<file path="src/rtl/serial_tx_framer_if.sv">
// Word handshake between the lab control logic and the serial framer.
// The control side drives data/valid (master); the framer returns ready (slave).
interface serial_tx_framer_if #(
  parameter int DATA_W = 8
);
  logic [DATA_W-1:0] tx_data;
  logic              tx_valid;
  logic              tx_ready;

  modport master (
    output tx_data,
    output tx_valid,
    input  tx_ready
  );

  modport slave (
    input  tx_data,
    input  tx_valid,
    output tx_ready
  );
endinterface

</file>
<file path="src/rtl/serial_tx_framer.sv">
// Start/stop framed serial transmitter, LSB first, CLKS_PER_BIT clocks per bit.
// Define SERIAL_TX_PARITY_EN to append an even-parity bit between data and stop.
//
// state    | meaning
// ---------+---------------------------------------------------------------
// S_IDLE   | line high, ready for a word
// S_START  | start bit (line low)
// S_DATA   | payload bits, shreg_q[0] on the line, shifted at each bit end
// S_PARITY | even parity of the latched word (parity build only)
// S_STOP   | stop bit (line high); last cycle pulses done and may accept
module serial_tx_framer #(
  parameter int DATA_W       = 8,
  parameter int CLKS_PER_BIT = 868
) (
  input  logic                clk,
  input  logic                rst,
  serial_tx_framer_if.slave   tx_if,
  output logic                tx_serial,
  output logic                tx_busy,
  output logic                tx_done
);

  localparam int BAUD_W = $clog2(CLKS_PER_BIT);
  localparam int BIT_W  = $clog2(DATA_W + 1);
  localparam logic [BAUD_W-1:0] BAUD_LAST = BAUD_W'(CLKS_PER_BIT - 1);
  localparam logic [BIT_W-1:0]  BIT_LAST  = BIT_W'(DATA_W - 1);

`ifdef SERIAL_TX_PARITY_EN
  typedef enum logic [2:0] {S_IDLE, S_START, S_DATA, S_PARITY, S_STOP} state_t;
`else
  typedef enum logic [1:0] {S_IDLE, S_START, S_DATA, S_STOP} state_t;
`endif

  state_t              state_q, state_d;
  logic [BAUD_W-1:0]   baud_q, baud_d;
  logic [BIT_W-1:0]    bit_q, bit_d;
  logic [DATA_W-1:0]   shreg_q, shreg_d;
  logic                serial_q, serial_d;
  logic                ready_q, ready_d;
  logic                busy_q, busy_d;
  logic                done_q, done_d;
`ifdef SERIAL_TX_PARITY_EN
  logic                parity_q, parity_d;
`endif

  logic                bit_end;
  logic                accept;
  logic                load;

  always_comb begin
    state_d = state_q;
    bit_d   = bit_q;
    shreg_d = shreg_q;
`ifdef SERIAL_TX_PARITY_EN
    parity_d = parity_q;
`endif
    load    = 1'b0;
    bit_end = (baud_q == BAUD_LAST);
    accept  = tx_if.tx_valid && ready_q;
    baud_d  = bit_end ? '0 : baud_q + 1'b1;

    case (state_q)
      S_IDLE: begin
        baud_d = '0;
        bit_d  = '0;
        load   = accept;
      end
      S_START: begin
        if (bit_end) begin
          state_d = S_DATA;
        end
      end
      S_DATA: begin
        if (bit_end) begin
          shreg_d = shreg_q >> 1;
          if (bit_q == BIT_LAST) begin
            bit_d = '0;
`ifdef SERIAL_TX_PARITY_EN
            state_d = S_PARITY;
`else
            state_d = S_STOP;
`endif
          end else begin
            bit_d = bit_q + 1'b1;
          end
        end
      end
`ifdef SERIAL_TX_PARITY_EN
      S_PARITY: begin
        if (bit_end) begin
          state_d = S_STOP;
        end
      end
`endif
      S_STOP: begin
        // Ready is already high on the final stop cycle, so a waiting word
        // is taken here and its start bit follows with no idle gap.
        if (bit_end) begin
          if (accept) begin
            load = 1'b1;
          end else begin
            state_d = S_IDLE;
          end
        end
      end
      default: begin
        state_d = S_IDLE;
        baud_d  = '0;
        bit_d   = '0;
      end
    endcase

    if (load) begin
      state_d = S_START;
      baud_d  = '0;
      bit_d   = '0;
      shreg_d = tx_if.tx_data;
`ifdef SERIAL_TX_PARITY_EN
      parity_d = ^tx_if.tx_data;
`endif
    end

    // Outputs are registered, so they are decoded from the next state.
    done_d  = (state_d == S_STOP) && (baud_d == BAUD_LAST);
    ready_d = (state_d == S_IDLE) || done_d;
    busy_d  = (state_d != S_IDLE);
    case (state_d)
      S_START:  serial_d = 1'b0;
      S_DATA:   serial_d = shreg_d[0];
`ifdef SERIAL_TX_PARITY_EN
      S_PARITY: serial_d = parity_d;
`endif
      default:  serial_d = 1'b1;
    endcase
  end

  always_ff @(posedge clk) begin
    if (rst) begin
      state_q  <= S_IDLE;
      baud_q   <= '0;
      bit_q    <= '0;
      shreg_q  <= '0;
      serial_q <= 1'b1;
      ready_q  <= 1'b0;
      busy_q   <= 1'b0;
      done_q   <= 1'b0;
`ifdef SERIAL_TX_PARITY_EN
      parity_q <= 1'b0;
`endif
    end else begin
      state_q  <= state_d;
      baud_q   <= baud_d;
      bit_q    <= bit_d;
      shreg_q  <= shreg_d;
      serial_q <= serial_d;
      ready_q  <= ready_d;
      busy_q   <= busy_d;
      done_q   <= done_d;
`ifdef SERIAL_TX_PARITY_EN
      parity_q <= parity_d;
`endif
    end
  end

  assign tx_if.tx_ready = ready_q;
  assign tx_serial      = serial_q;
  assign tx_busy        = busy_q;
  assign tx_done        = done_q;

endmodule

</file>
<file path="src/flat_wrapper.sv">
// flat-port wrapper written by rule: the top's interface ports become plain ports
module serial_tx_framer_flat 
#(
  parameter int DATA_W       = 8,
  parameter int CLKS_PER_BIT = 868
)
  (clk, rst, tx_serial, tx_busy, tx_done, tx_if_tx_data, tx_if_tx_valid, tx_if_tx_ready);
  serial_tx_framer_if #(.DATA_W(DATA_W)) tx_if_i ();
  input  logic clk;
  input  logic rst;
  output logic tx_serial;
  output logic tx_busy;
  output logic tx_done;
  input wire logic [$bits(tx_if_i.tx_data)-1:0] tx_if_tx_data;
  input wire logic [$bits(tx_if_i.tx_valid)-1:0] tx_if_tx_valid;
  output wire logic [$bits(tx_if_i.tx_ready)-1:0] tx_if_tx_ready;
  assign tx_if_i.tx_data = tx_if_tx_data;
  assign tx_if_i.tx_valid = tx_if_tx_valid;
  assign tx_if_tx_ready = tx_if_i.tx_ready;
  serial_tx_framer #(.DATA_W(DATA_W), .CLKS_PER_BIT(CLKS_PER_BIT)) u_core (.clk(clk), .rst(rst), .tx_if(tx_if_i), .tx_serial(tx_serial), .tx_busy(tx_busy), .tx_done(tx_done));
endmodule
</file>
<file path="config.mk">
export PLATFORM = asap7
export DESIGN_NAME = serial_tx_framer_flat
export DESIGN_NICKNAME = d
export VERILOG_FILES = /design/src/rtl/serial_tx_framer_if.sv /design/src/rtl/serial_tx_framer.sv /design/src/flat_wrapper.sv
export SDC_FILE = /design/constraint.sdc
export NUM_CORES = 1
export LEC_CHECK = 0
export BUFFER_PORTS_ARGS = -buffer_cell BUFx2_ASAP7_75t_R
export CAP_MARGIN = 20
export CORE_ASPECT_RATIO = 2
export CORE_UTILIZATION = 30
export CORNER = BC
export CTS_CLUSTER_SIZE = 8
export DETAILED_ROUTE_END_ITERATION = 12
export PLACE_DENSITY = 0.54
export SLEW_MARGIN = 20
export SYNTH_ARGS = -nofsm -noshare
export SYNTH_HDL_FRONTEND = slang
export SYNTH_SLANG_ARGS = --single-unit
</file>
<file path="constraint.sdc">
# times in ps, capacitances in fF
create_clock -name clk -period 240 [get_ports clk]
set_input_delay 72 -clock clk [delete_from_list [all_inputs] [get_ports clk]]
set_output_delay 72 -clock clk [all_outputs]
set_load 2 [all_outputs]
</file>
<file path="asap7_excerpts/config.mk">
# From asap7/config.mk (excerpt)
# The design's config.mk overrides what is set with ?=.
export DONT_USE_CELLS          = *x1p*_ASAP7* *xp*_ASAP7*
export DONT_USE_CELLS          += SDF* ICG*
export IO_PLACER_H             ?= M4
export IO_PLACER_V             ?= M5
export MIN_ROUTING_LAYER       ?= M2
export MIN_CLK_ROUTING_LAYER   ?= M4
export MAX_ROUTING_LAYER       ?= M7
</file>
<file path="asap7_excerpts/tech.lef">
# From asap7/lef/asap7_tech_1x_201209.lef (excerpt)
LAYER M1
  TYPE ROUTING ;
  DIRECTION VERTICAL ;
  PITCH 0.036 ;
  WIDTH 0.018 ;
END M1
LAYER M2
  TYPE ROUTING ;
  DIRECTION HORIZONTAL ;
  WIDTH 0.018 ;
  PITCH 0.045 0.036 ;
END M2
LAYER M3
  TYPE ROUTING ;
  DIRECTION VERTICAL ;
  PITCH 0.036 ;
  WIDTH 0.018 ;
END M3
LAYER M4
  TYPE ROUTING ;
  DIRECTION HORIZONTAL ;
  PITCH 0.048 ;
  WIDTH 0.024 ;
END M4
LAYER M5
  TYPE ROUTING ;
  DIRECTION VERTICAL ;
  PITCH 0.048 ;
  WIDTH 0.024 ;
END M5
LAYER M6
  TYPE ROUTING ;
  DIRECTION HORIZONTAL ;
  PITCH 0.064 ;
  WIDTH 0.032 ;
END M6
LAYER M7
  TYPE ROUTING ;
  DIRECTION VERTICAL ;
  PITCH 0.064 ;
  WIDTH 0.032 ;
  TYPE ROUTING ;
  DIRECTION VERTICAL ;
END M7
# From asap7/lef/asap7sc7p5t_28_R_1x_220121a.lef (excerpt)
SITE asap7sc7p5t
  CLASS CORE ;
  SIZE 0.054 BY 0.270 ;
END asap7sc7p5t
</file>
<file path="asap7_excerpts/setRC.tcl">
# From asap7/setRC.tcl (excerpt)
# Resistance in kohm and capacitance in fF, per um of wire. Final timing uses extracted values instead.
set_layer_rc -layer M2 -resistance 4.62311E-02 -capacitance 1.84542E-01
set_layer_rc -layer M3 -resistance 3.63251E-02 -capacitance 1.53955E-01
set_layer_rc -layer M4 -resistance 2.03083E-02 -capacitance 1.89434E-01
set_layer_rc -layer M5 -resistance 1.93005E-02 -capacitance 1.71593E-01
set_layer_rc -layer M6 -resistance 1.18619E-02 -capacitance 1.76146E-01
set_layer_rc -layer M7 -resistance 1.25311E-02 -capacitance 1.47030E-01
set_wire_rc -signal -resistance 3.23151E-02 -capacitance 1.73323E-01
set_wire_rc -clock -resistance 5.13971E-02 -capacitance 1.44549E-01
</file>
<file path="asap7_excerpts/cells.lib">
/* An excerpt, not the whole library; the values are those that the flow read. Cells: for some kinds
   of gate, the type with the most total area after synthesis of the first run. It also covers part
   of the worst setup path after layout of the first run. Some of that path's arcs have their delay
   table, with only the index points near the path's slews and loads. Further tables are examples,
   with their first few index points only. Units and nominal conditions, the same in each file, are
   given once. Everything else is left out. */
/* asap7/lib/NLDM/asap7sc7p5t_AO_RVT_FF_nldm_211120.lib.gz */
library (asap7sc7p5t_AO_RVT_FF_nldm_211120) {
  delay_model : table_lookup;
  capacitive_load_unit (1,ff);
  leakage_power_unit : "1pW";
  time_unit : "1ps";
  voltage_unit : "1V";
  input_threshold_pct_fall : 50;
  input_threshold_pct_rise : 50;
  nom_temperature : 0;
  nom_voltage : 0.77;
  output_threshold_pct_fall : 50;
  output_threshold_pct_rise : 50;
  slew_lower_threshold_pct_fall : 10;
  slew_lower_threshold_pct_rise : 10;
  slew_upper_threshold_pct_fall : 90;
  slew_upper_threshold_pct_rise : 90;
  operating_conditions (PVT_0P77V_0C) {
    process : 1;
    temperature : 0;
    voltage : 0.77;
  }
  cell (AOI211x1_ASAP7_75t_R) {
    area : 0.17496;
    leakage_power () {
      value : 49.4074;
    }
    pin (Y) {
      direction : output;
      function : "(!A1 * !B * !C) + (!A2 * !B * !C)";
    }
    pin (A1) {
      direction : input;
      capacitance : 0.91577;
    }
    pin (A2) {
      direction : input;
      capacitance : 0.997;
    }
    pin (B) {
      direction : input;
      capacitance : 0.975073;
    }
    pin (C) {
      direction : input;
      capacitance : 1.05968;
    }
  }
}
/* asap7/lib/NLDM/asap7sc7p5t_INVBUF_RVT_FF_nldm_220122.lib.gz */
library (asap7sc7p5t_INVBUF_RVT_FF_nldm_211120) {
  lu_table_template (delay_template_7x7_x1) {
    variable_1 : input_net_transition;
    variable_2 : total_output_net_capacitance;
  }
  cell (BUFx6f_ASAP7_75t_R) {
    area : 0.1458;
    pin (Y) {
      direction : output;
      function : "A";
      timing () {
        related_pin : "A";
        timing_sense : positive_unate;
        timing_type : combinational;
        cell_rise (delay_template_7x7_x1) {
          index_1 ("10, 20, 40");
          index_2 ("11.52, 23.04, 46.08");
          values ( \
            "17.3573, 22.7503, 33.1754", \
            "19.9247, 25.3504, 35.7968", \
            "23.5191, 28.9429, 39.4394" \
          );
        }
      }
    }
    pin (A) {
      direction : input;
      capacitance : 1.33316;
    }
  }
}
/* asap7/lib/NLDM/asap7sc7p5t_OA_RVT_FF_nldm_211120.lib.gz */
library (asap7sc7p5t_OA_RVT_FF_nldm_211120) {
  lu_table_template (delay_template_7x7_x1) {
    variable_1 : input_net_transition;
    variable_2 : total_output_net_capacitance;
  }
  cell (OA21x2_ASAP7_75t_R) {
    area : 0.10206;
    leakage_power () {
      value : 118.393;
    }
    pin (Y) {
      direction : output;
      function : "(A1 * B) + (A2 * B)";
      timing () {
        related_pin : "A1";
        timing_sense : positive_unate;
        timing_type : combinational;
        cell_rise (delay_template_7x7_x1) {
          index_1 ("5, 10, 20");
          index_2 ("1.44, 2.88");
          values ( \
            "15.7801, 18.3333", \
            "17.2546, 19.8084", \
            "20.0816, 22.6091" \
          );
        }
      }
      timing () {
        related_pin : "A2";
        timing_sense : positive_unate;
        timing_type : combinational;
        cell_rise (delay_template_7x7_x1) {
          index_1 ("20, 40, 80");
          index_2 ("2.88, 5.76, 11.52, 23.04");
          values ( \
            "21.8512, 26.2193, 34.1652, 49.5141", \
            "25.6471, 30.0836, 38.1596, 53.4996", \
            "30.6304, 35.08, 43.1209, 58.5988" \
          );
        }
      }
    }
    pin (A1) {
      direction : input;
      capacitance : 0.618357;
    }
    pin (A2) {
      direction : input;
      capacitance : 0.64849;
    }
    pin (B) {
      direction : input;
      capacitance : 0.636321;
    }
  }
}
/* asap7/lib/NLDM/asap7sc7p5t_SIMPLE_RVT_FF_nldm_211120.lib.gz */
library (asap7sc7p5t_SIMPLE_RVT_FF_nldm_250407) {
  lu_table_template (delay_template_7x7) {
    variable_1 : input_net_transition;
    variable_2 : total_output_net_capacitance;
  }
  power_lut_template (power_template_7x7) {
    variable_1 : input_transition_time;
    variable_2 : total_output_net_capacitance;
  }
  cell (AND2x2_ASAP7_75t_R) {
    area : 0.08748;
    cell_leakage_power : 91.3895;
    leakage_power () {
      value : 91.3895;
    }
    pin (Y) {
      direction : output;
      function : "(A * B)";
      timing () {
        related_pin : "B";
        timing_sense : positive_unate;
        timing_type : combinational;
        cell_rise (delay_template_7x7) {
          index_1 ("10, 20, 40, 80");
          index_2 ("1.44, 2.88");
          values ( \
            "16.0074, 18.5079", \
            "18.674, 21.1732", \
            "22.2, 24.7497", \
            "26.787, 29.3834" \
          );
        }
      }
      internal_power () {
        related_pin : "B";
        rise_power (power_template_7x7) {
          index_1 ("5, 10");
          index_2 ("1.44, 2.88");
          values ( \
            "0.577474, 0.596758", \
            "0.568742, 0.585598" \
          );
        }
      }
    }
    pin (A) {
      direction : input;
      capacitance : 0.565527;
    }
    pin (B) {
      direction : input;
      capacitance : 0.577011;
    }
  }
  cell (AND4x1_ASAP7_75t_R) {
    area : 0.10206;
    pin (Y) {
      direction : output;
      function : "(A * B * C * D)";
      timing () {
        related_pin : "A";
        timing_sense : positive_unate;
        timing_type : combinational;
        cell_rise (delay_template_7x7) {
          index_1 ("10, 20, 40");
          index_2 ("0.72, 1.44, 2.88, 5.76");
          values ( \
            "20.1919, 23.0759, 27.9072, 36.3079", \
            "22.7831, 25.654, 30.4707, 38.8797", \
            "26.5672, 29.4923, 34.4487, 42.9974" \
          );
        }
      }
      timing () {
        related_pin : "B";
        timing_sense : positive_unate;
        timing_type : combinational;
        cell_rise (delay_template_7x7) {
          index_1 ("10, 20");
          index_2 ("0.72, 1.44");
          values ( \
            "21.2481, 24.134", \
            "23.2168, 26.0965" \
          );
        }
      }
    }
    pin (A) {
      direction : input;
      capacitance : 0.65759;
    }
    pin (B) {
      direction : input;
      capacitance : 0.613859;
    }
    pin (C) {
      direction : input;
      capacitance : 0.612111;
    }
    pin (D) {
      direction : input;
      capacitance : 0.630056;
    }
  }
  cell (NOR2x1_ASAP7_75t_R) {
    area : 0.08748;
    cell_leakage_power : 45.8729;
    leakage_power () {
      value : 45.8729;
    }
    pin (Y) {
      direction : output;
      function : "(!A * !B)";
    }
    pin (A) {
      direction : input;
      capacitance : 1.08944;
    }
    pin (B) {
      direction : input;
      capacitance : 1.10419;
    }
  }
}
/* asap7/lib/NLDM/asap7sc7p5t_SEQ_RVT_FF_nldm_220123.lib */
library (asap7sc7p5t_SEQ_RVT_FF_nldm_220123) {
  lu_table_template (delay_template_7x7) {
    variable_1 : input_net_transition;
    variable_2 : total_output_net_capacitance;
  }
  power_lut_template (passive_power_template_7x1) {
    variable_1 : input_transition_time;
  }
  cell (DFFHQNx1_ASAP7_75t_R) {
    area : 0.2916;
    leakage_power () {
      value : 150.698;
    }
    pin (QN) {
      direction : output;
      function : "IQN";
      timing () {
        related_pin : "CLK";
        timing_sense : non_unate;
        timing_type : rising_edge;
        cell_rise (delay_template_7x7) {
          index_1 ("20, 40");
          index_2 ("1.44, 2.88, 5.76");
          values ( \
            "41.225, 46.6707, 55.7888", \
            "44.9369, 50.3807, 59.4977" \
          );
        }
      }
    }
    pin (CLK) {
      direction : input;
      capacitance : 0.52201;
      internal_power () {
        when : "(!D * !QN)";
        fall_power (passive_power_template_7x1) {
          index_1 ("5, 10, 20");
          values ( \
            "0.729938, 0.724046, 0.718802" \
          );
        }
      }
    }
    pin (D) {
      direction : input;
      capacitance : 0.62135;
    }
    ff (IQN,IQNN) {
      clocked_on : "CLK";
      next_state : "!D";
    }
  }
}
</file>
; Yosys cells after proc, flatten, opt, wreduce, memory -nomap -nowiden
; Cells that the tools add are included.
[word_totals]
register_bits = 28
output_inout_bits = 4
elab_cells = 53
[classes]
add_sub_neg = 2
eq_ne = 10
muxes = 20
reduce_logical = 12
[op_table]
columns = op, n
row1 = $mux W10, 3
row2 = $mux W8, 3
row3 = $eq A10 B10 Y1 const B, 2
row4 = $mux W2, 6
row5 = $add A10 B1 Y10 const B, 1
row6 = $eq A2 B2 Y1 const B, 4
row7 = $mux W4, 2
row8 = $pmux W4 S2, 1
row9 = $reduce_bool A2 Y1, 4
row10 = $pmux W2 S3, 1
row11 = $add A4 B1 Y4 const B, 1
row12 = $eq A2 B1 Y1 const B, 2
row13 = $eq A4 B3 Y1 const B, 1
row14 = $logic_not A2 Y1, 2
row15 = $pmux W1 S2, 2
row16 = $reduce_and A2 Y1, 2
row17 = $logic_and A1 B1 Y1, 2
row18 = $mux W1, 2
row19 = $ne A2 B1 Y1 const B, 1
row20 = $reduce_or A2 Y1, 1
row21 = $logic_or A1 B1 Y1, 1

; Logic depth before layout (Yosys ltp)
; Gate-level depths: netlist of the first run.
[logic_depth]
depth_word = 8
depth_mapped = 8
mapped_depth_nobuf = 5

; Worst setup path after synthesis of the first run
; OpenSTA, ideal clock, no wires.
[synth_timing]
kind = register to register
from = register u_core.baud_q[7]
to = register u_core.shreg_q[3]
setup_time_ps = 15.1
arrival_ps = 182.2
setup_slack_ps = 42.8
path_stages_with_launch = 8
path_cell_list = DFFHQNx1 -> AND4x1 -> AND4x1 -> BUFx6f -> OA21x2 -> BUFx3 -> AND2x2 -> OA21x2
[synth_via]
elab_chain_len = 5
[synth_rtl]
columns = item, line_no
row1 = "start, declared", serial_tx_framer.sv:35  ; logic [BAUD_W-1:0] baud_q, baud_d;
row2 = "start signal, assigned", serial_tx_framer.sv:152  ; baud_q <= baud_d;
row3 = $eq A10 B10 Y1 (*), serial_tx_framer.sv:58  ; bit_end = (baud_q == BAUD_LAST);
row4 = $mux W1, serial_tx_framer.sv:98  ; if (bit_end) begin
row5 = $pmux W1 S2, serial_tx_framer.sv:62  ; case (state_q)
row6 = $reduce_bool A2 Y1 (no source line), n/a
row7 = $reduce_and A2 Y1 (no source line), n/a
row8 = "end signal, assigned", serial_tx_framer.sv:154  ; shreg_q <= shreg_d;
row9 = "end, declared", serial_tx_framer.sv:37  ; logic [DATA_W-1:0] shreg_q, shreg_d;
; Every way passes the cells marked *; elsewhere a longest branch is shown, timed or not.
; A chain may end at the register's enable or synchronous reset.

; Worst setup path after layout of the first run
[layout_timing]
from = register u_core.baud_q[2]
to = register u_core.shreg_q[2]
; Same word-level chain as after synthesis.

; Cells and area after synthesis of the first run, for the excerpt's cell types
[synth_cell_usage]
columns = cell, n, area_um2
row1 = DFFHQNx1, 28, 8.165
row2 = AND2x2, 18, 1.575
row3 = OA21x2, 14, 1.429
row4 = NOR2x1, 12, 1.050
row5 = AOI211x1, 5, 0.875
row6 = AND4x1, 5, 0.510
row7 = BUFx6f, 1, 0.146
row8 = other types (22), 92, 9.258
row9 = all cells, 175, 23.007

; Slew, load and delay along the final worst setup path of the first run
; With extracted wires. A load is pins plus wire; the timer also models wire resistance, so a delay can differ from the table's value at that load.
[layout_path_start]
kind = register to register
launch_clk_at_ps = 42.3
[layout_path_arcs]
columns = cell, pins, edges, wire_delay_in_ps, input_transition_ps, output_load_fF, arc_delay_ps
row1 = DFFHQNx1, CLK to QN, rise to rise, 0.0, 23.3, 4.03, 50.7
row2 = AND4x1, A to Y, rise to rise, 0.4, 33.5, 1.44, 28.2
row3 = AND4x1, B to Y, rise to rise, 0.1, 15.1, 1.43, 25.1
row4 = BUFx6f, A to Y, rise to rise, 0.1, 14.8, 24.82, 21.8
row5 = OA21x2, A2 to Y, rise to rise, 5.8, 35.5, 10.71, 35.7
row6 = AND2x2, B to Y, rise to rise, 1.2, 37.8, 0.62, 20.4
row7 = OA21x2, A1 to Y, rise to rise, 0.0, 6.8, 0.74, 15.1
[layout_capture]
arrival_ps = 246.9
required_time_ps = 275.9
setup_slack_ps = 29.0

==> flow_metrics.tcl, run 1 <==
set metrics [dict create \
    setup_viol 0 \
    p_leak_nw 15.78 \
    min_period_ps 211.0 \
    dr.first_iter.drc_count 48 \
    syn_inst 175 \
    placed_cells 275 \
    end_kind "flip-flop" \
    drv_slew 0 \
    max_freq_ghz 4.739 \
    yosysUniqueCellTypes 29 \
    ys_seq_elements 28 \
    cts_buffers 3 \
    cts-resized-gates 0 \
    grt_pass1_vias 1484 \
    fillCellCount 388 \
    syn_to_final_growth_pct 15.46 \
    boundaryPins 15 \
    clock_sinks 28 \
    yosysTopAreaCell "DFFHQNx1" \
    via_per_inst 5.294 \
    reg2reg_slack_ps 29 \
    yosysWarnings 1 \
    core_area_um2 74.80 \
    io_buffers 14 \
    initial_core_util_pct 30.76 \
    die-width_um 8.192 \
    drt_wl_total_um 410 \
    netlist_area_um2 23.01 \
    drive_gt1_share_pct 40.74 \
    clock_path_buffers 2 \
    avgSynthCellArea_um2 0.1315 \
    hold_viol_final 0 \
    cts_hold_buf 0 \
    p_clk_share_pct 28.5 \
    root_buffer "BUFx4" \
    grt_max_degree 29 \
    dieArea_um2 117.8 \
    yosysSeqAreaShare_pct 35.49 \
    cts_setup_buffers 0 \
    nNetsFinal 201 \
    die_h_um 14.38 \
    clkTransAtPathRegs_ps 23 \
    final_core_utilization_pct 35.52 \
    min_path_type "primary input to flip-flop" \
    synth_area_leaders "DFFHQNx1, AND2x2, OA21x2" \
    critical_path_class "flip-flop to flip-flop" \
    start_kind "flip-flop" \
    finClkSkew_ps 2.845 \
    synth_top_area_share_pct 35.49 \
    p_int_mw 0.2356 \
    route.detailed.drc 0 \
    tritoncts "built" \
    maxCapViolCount 0 \
    p_sw_share_pct 25.66 \
    ant_nets 0 \
    crit_fanout 28 \
    required_ps 276 \
    pwr_density_cell_nw_per_um2 11930 \
    status "complete, no violations" \
    rows 45 \
    rsz0062_at_grt "false" \
    combPwrFrac_pct 13.1 \
    dr_total_vias 1477 \
    fin_crit_sh_pct 87.92 \
    worst_pin_slew_ps 64.82 \
    layout_commonest_cell "DFFHQNx1" \
    maxSlewHeadroom_pct 79.74 \
    total_power_mw 0.3170 \
    switching_power_mw 0.08133 \
    clk_latency_ps 42 \
    syn_nets 186 \
    h-tree-depth 1 \
    ir_drop_mv 2.451 \
    diodes 0 \
    routabilityCongestion 0.4984 \
    stdcell_count 279 \
    first_pass_iters 2 \
    dp_hpwl_um 322.2 \
    setup_tns_ps 0 \
    seq_power_share_pct 58.4 \
    final_cell_mix "DFFHQNx1, INVx1, AND2x2" \
    crit_arrival_ps 247 \
    grt_pass1_wl_um 658 \
    wl_per_cell_um 1.470 \
    grt_usage_pct 4.545 \
    grt_overflow 0 \
]
## stage by stage
stage               hold WS, ps  setup WS [ps]  area [µm²]
floorplan                 41.46          42.77       23.01
global placement          43.10          30.14       26.19
detailed placement        43.39          29.33       26.19
CTS                       41.77          32.36       26.56
global route              41.14          23.60       26.56
finish                    42.87          29.00       26.56
## flip-flops by register name, summed over array words and instances (netlist names)
name,flops
u_core.baud_q,10
u_core.shreg_q,8
u_core.bit_q,4
u_core.state_q,2
u_core.tx_busy,1
u_core.tx_done,1
u_core.tx_if.tx_ready,1
u_core.tx_serial,1
## worst paths after layout
check / end / startpoint / cells after the start
min: u_core.baud_q[3] / rst / 2
max reg2reg: u_core.shreg_q[2] / u_core.baud_q[2] / 6
max: u_core.shreg_q[2] / u_core.baud_q[2] / 6
min reg2reg: u_core.bit_q[3] / u_core.bit_q[3] / 2
## cells in the mapped netlist
cell and n:
OR2x2 4, AND3x1 13, DFFHQNx1 28, XNOR2x2 5, AOI211x1 5, OR5x1 2, INVx1 18, NAND3x1 1
NOR3x1 4, XOR2x2 5, NOR2x1 12, NAND2x1 2, AO211x2 1, AND5x1 3, AO31x2 1, AO21x1 7
OR3x1 4, BUFx12f 1, OR4x1 3, OA21x2 14, AO21x2 1, BUFx3 3, BUFx6f 1, AND2x2 18
AOI21x1 2, BUFx2 4, OAI21x1 3, AND4x1 5, OA211x2 5
## power groups by stage
stage / Clock [mW] / Sequential, mW / Combinational [mW]
3_5_place_dp: 0 / 0.192 / 0.0415
6_report: 0.0904 / 0.185 / 0.0414
5_1_grt: 0.0974 / 0.186 / 0.0434
4_1_cts: 0.0931 / 0.185 / 0.0416
3_3_place_gp: 0 / 0.192 / 0.0415
2_1_floorplan: 0 / 0.192 / 0.0335
## critical path: stages, from the launching register on
cell      delay (ps)
DFFHQNx1          51
AND4x1            28
AND4x1            25
BUFx6f            22
OA21x2            36
AND2x2            20
OA21x2            15
## logic make-up after synthesis
group,synth area share (%)
simple gates,29.72
buf+inv,7.605
flops,35.49
xor+xnor,6.971
compound gates,20.22
## routing by layer
| metal | global-route usage [%] | wire length, µm |
|---|---|---|
| M4 | 0.9856 | 13 |
| M6 | 0 | 0 |
| M7 | 0 | 0 |
| M2 | 7.229 | 134 |
| M5 | 2.175 | 14 |
| M3 | 11.28 | 247 |
## final cells by class
class	count	area, µm²	share of cell area (%)
multi-input cells	120	13.09	49.29
flip-flops and latches	28	8.165	30.74
well taps	90	2.624	9.879
repair buffers	19	1.516	5.708
inverters	18	0.7873	2.964
clock buffers	3	0.3062	1.153
clock inverters	1	0.07290	0.2744
Note: power is estimated with default switching activity, not from simulation.
==> run 2, diff against run 1 <==
Settings changed: RECOVER_POWER set to 50.
==> run 2 against run 1 <==
  * Routed wire length down 0.73%
  * Utilization about the same
  * Die area unchanged
  * Sequential power about the same
  * Combinational power about the same
  * Largest cell class unchanged
==> flow_metrics.tcl, run 2 (synthesis gave the netlist of run 1 again) <==
set metrics [dict create \
    first_pass_iters 4 \
    diodes 0 \
    dr_total_vias 1453 \
    finClkSkew_ps 2.611 \
    grt_pass1_vias 1484 \
    p_sw_share_pct 25.69 \
    largest_reg_flops 10 \
    cts_hold_buf 0 \
    maxCapViolCount 0 \
    p_int_mw 0.2355 \
    drv_slew 0 \
    rsz0062_at_grt "false" \
    use_m4_pct 0.9856 \
    globalRoutem2Util_pct 7.229 \
    setup_tns_ps 0 \
    reg.largest.list "u_core.baud_q x10, u_core.shreg_q x8, u_core.bit_q x4" \
    dr.first_iter.drc_count 47 \
    nNetsFinal 201 \
    core_area_um2 74.80 \
    ir_drop_mv 2.457 \
    regMostFlops "u_core.baud_q" \
    min_period_ps 209.3 \
    boundaryPins 15 \
    clock_path_buffers 2 \
    grt_overflow 0 \
    end_kind "flip-flop" \
    required_ps 276 \
    cts_setup_buffers 0 \
    fin_area_um2 26.54 \
    dp_hpwl_um 322.2 \
    clkTransAtPathRegs_ps 23 \
    seq_power_share_pct 58.4 \
    drt_wl_total_um 407 \
    setup_viol 0 \
    max_freq_ghz 4.778 \
    status "complete, no violations" \
    p_clk_share_pct 28.6 \
    switching_power_mw 0.08142 \
    start_kind "flip-flop" \
    m3_usage_pct 11.28 \
    hold_viol_final 0 \
    wl_per_cell_um 1.459 \
    clk_latency_ps 42 \
    dp_slack_ps 29.33 \
    io_buffers 14 \
    crit_arrival_ps 245 \
    grt_busiest_layer "M3" \
    grt_max_degree 29 \
    fin_crit_sh_pct 87.21 \
    ant_nets 0 \
    cp_cell_sequence "AND4x1, AND4x1, BUFx6f, OA21x2, AND2x2, OA21x2" \
    dieArea_um2 117.8 \
    critPathMaxStageDelay_ps 51 \
    grt_usage_pct 4.545 \
    clock_sinks 28 \
    maxSlewHeadroom_pct 79.93 \
    drive_gt1_share_pct 40.74 \
    crit_fanout 28 \
    total_power_mw 0.3169 \
    grt_pass1_wl_um 658 \
    min_path_type "primary input to flip-flop" \
    via_per_inst 5.208 \
    combPwrFrac_pct 13.0 \
    pwr_density_cell_nw_per_um2 11940 \
    root_buffer "BUFx4" \
    cts-resized-gates 0 \
    layout_commonest_cell "DFFHQNx1" \
    h-tree-depth 1 \
    critical_path_class "flip-flop to flip-flop" \
    initial_core_util_pct 30.76 \
    postPlaceCellArea_um2 26.19 \
    p_leak_nw 15.69 \
    die_h_um 14.38 \
    die-width_um 8.192 \
    crit_slowest_cell "DFFHQNx1" \
    fin_ws_ps 30.70 \
    routabilityCongestion 0.4984 \
    route.detailed.drc 0 \
    rows 45 \
    cts_buffers 3 \
    tritoncts "built" \
    final_cell_mix "DFFHQNx1, INVx1, AND2x2" \
    syn_to_final_growth_pct 15.34 \
    worst_pin_slew_ps 64.23 \
]
==> run 2: power groups by stage <==
stage,Combinational (mW),Sequential (mW),Clock (mW)
after floorplan,0.0335,0.192,0
after global placement,0.0415,0.192,0
after detailed placement,0.0415,0.192,0
after CTS,0.0416,0.185,0.0931
after global routing,0.0433,0.186,0.0974
final,0.0411,0.185,0.0907
==> run 2: final timing paths <==
| path | slack (ps) | cells after the start | to | start |
|---|---|---|---|---|
| worst max-delay path | 31 | 6 | u_core.shreg_q[2] | u_core.baud_q[2] |
| worst min-delay path | 42 | 2 | u_core.baud_q[3] | rst |
| worst max register to register | 31 | 6 | u_core.shreg_q[2] | u_core.baud_q[2] |
| worst min register to register | 44 | 2 | u_core.bit_q[3] | u_core.bit_q[3] |
==> run 2: worst max-delay path, delay by kind of cell (launching register included) <==
| kind | cells | cell delay [ps] |
|---|---|---|
| flip-flops | 1 | 51 |
| buffers and inverters | 1 | 23 |
| AO/OA/AOI/OAI | 2 | 50 |
| AND/OR/NAND/NOR | 3 | 74 |
==> run 2: per-stage QoR <==
stage	std cells	util (%)	hold WS, ps
floorplan	175	-	41.46
global placement	275	35.01	43.10
detailed placement	275	35.01	43.39
CTS	279	35.52	41.77
global route	279	35.48	41.14
finish	279	35.48	42.19
==> run 2: area by class of cell <==
class	instances	area [µm²]
Clock inverter	1	0.07290
Sequential cell	28	8.165
Timing Repair Buffer	19	1.487
Fill cell	385	48.26
Tap cell	90	2.624
Inverter	18	0.7873
Clock buffer	3	0.3062
Multi-Input combinational cell	120	13.09
==> run 2: routing by layer <==
layer	vias to the layer above	routed length (µm)
M3	36	250
M1	629	-
M4	10	13
M5	0	11
M6	0	0
M7	-	0
M2	778	132
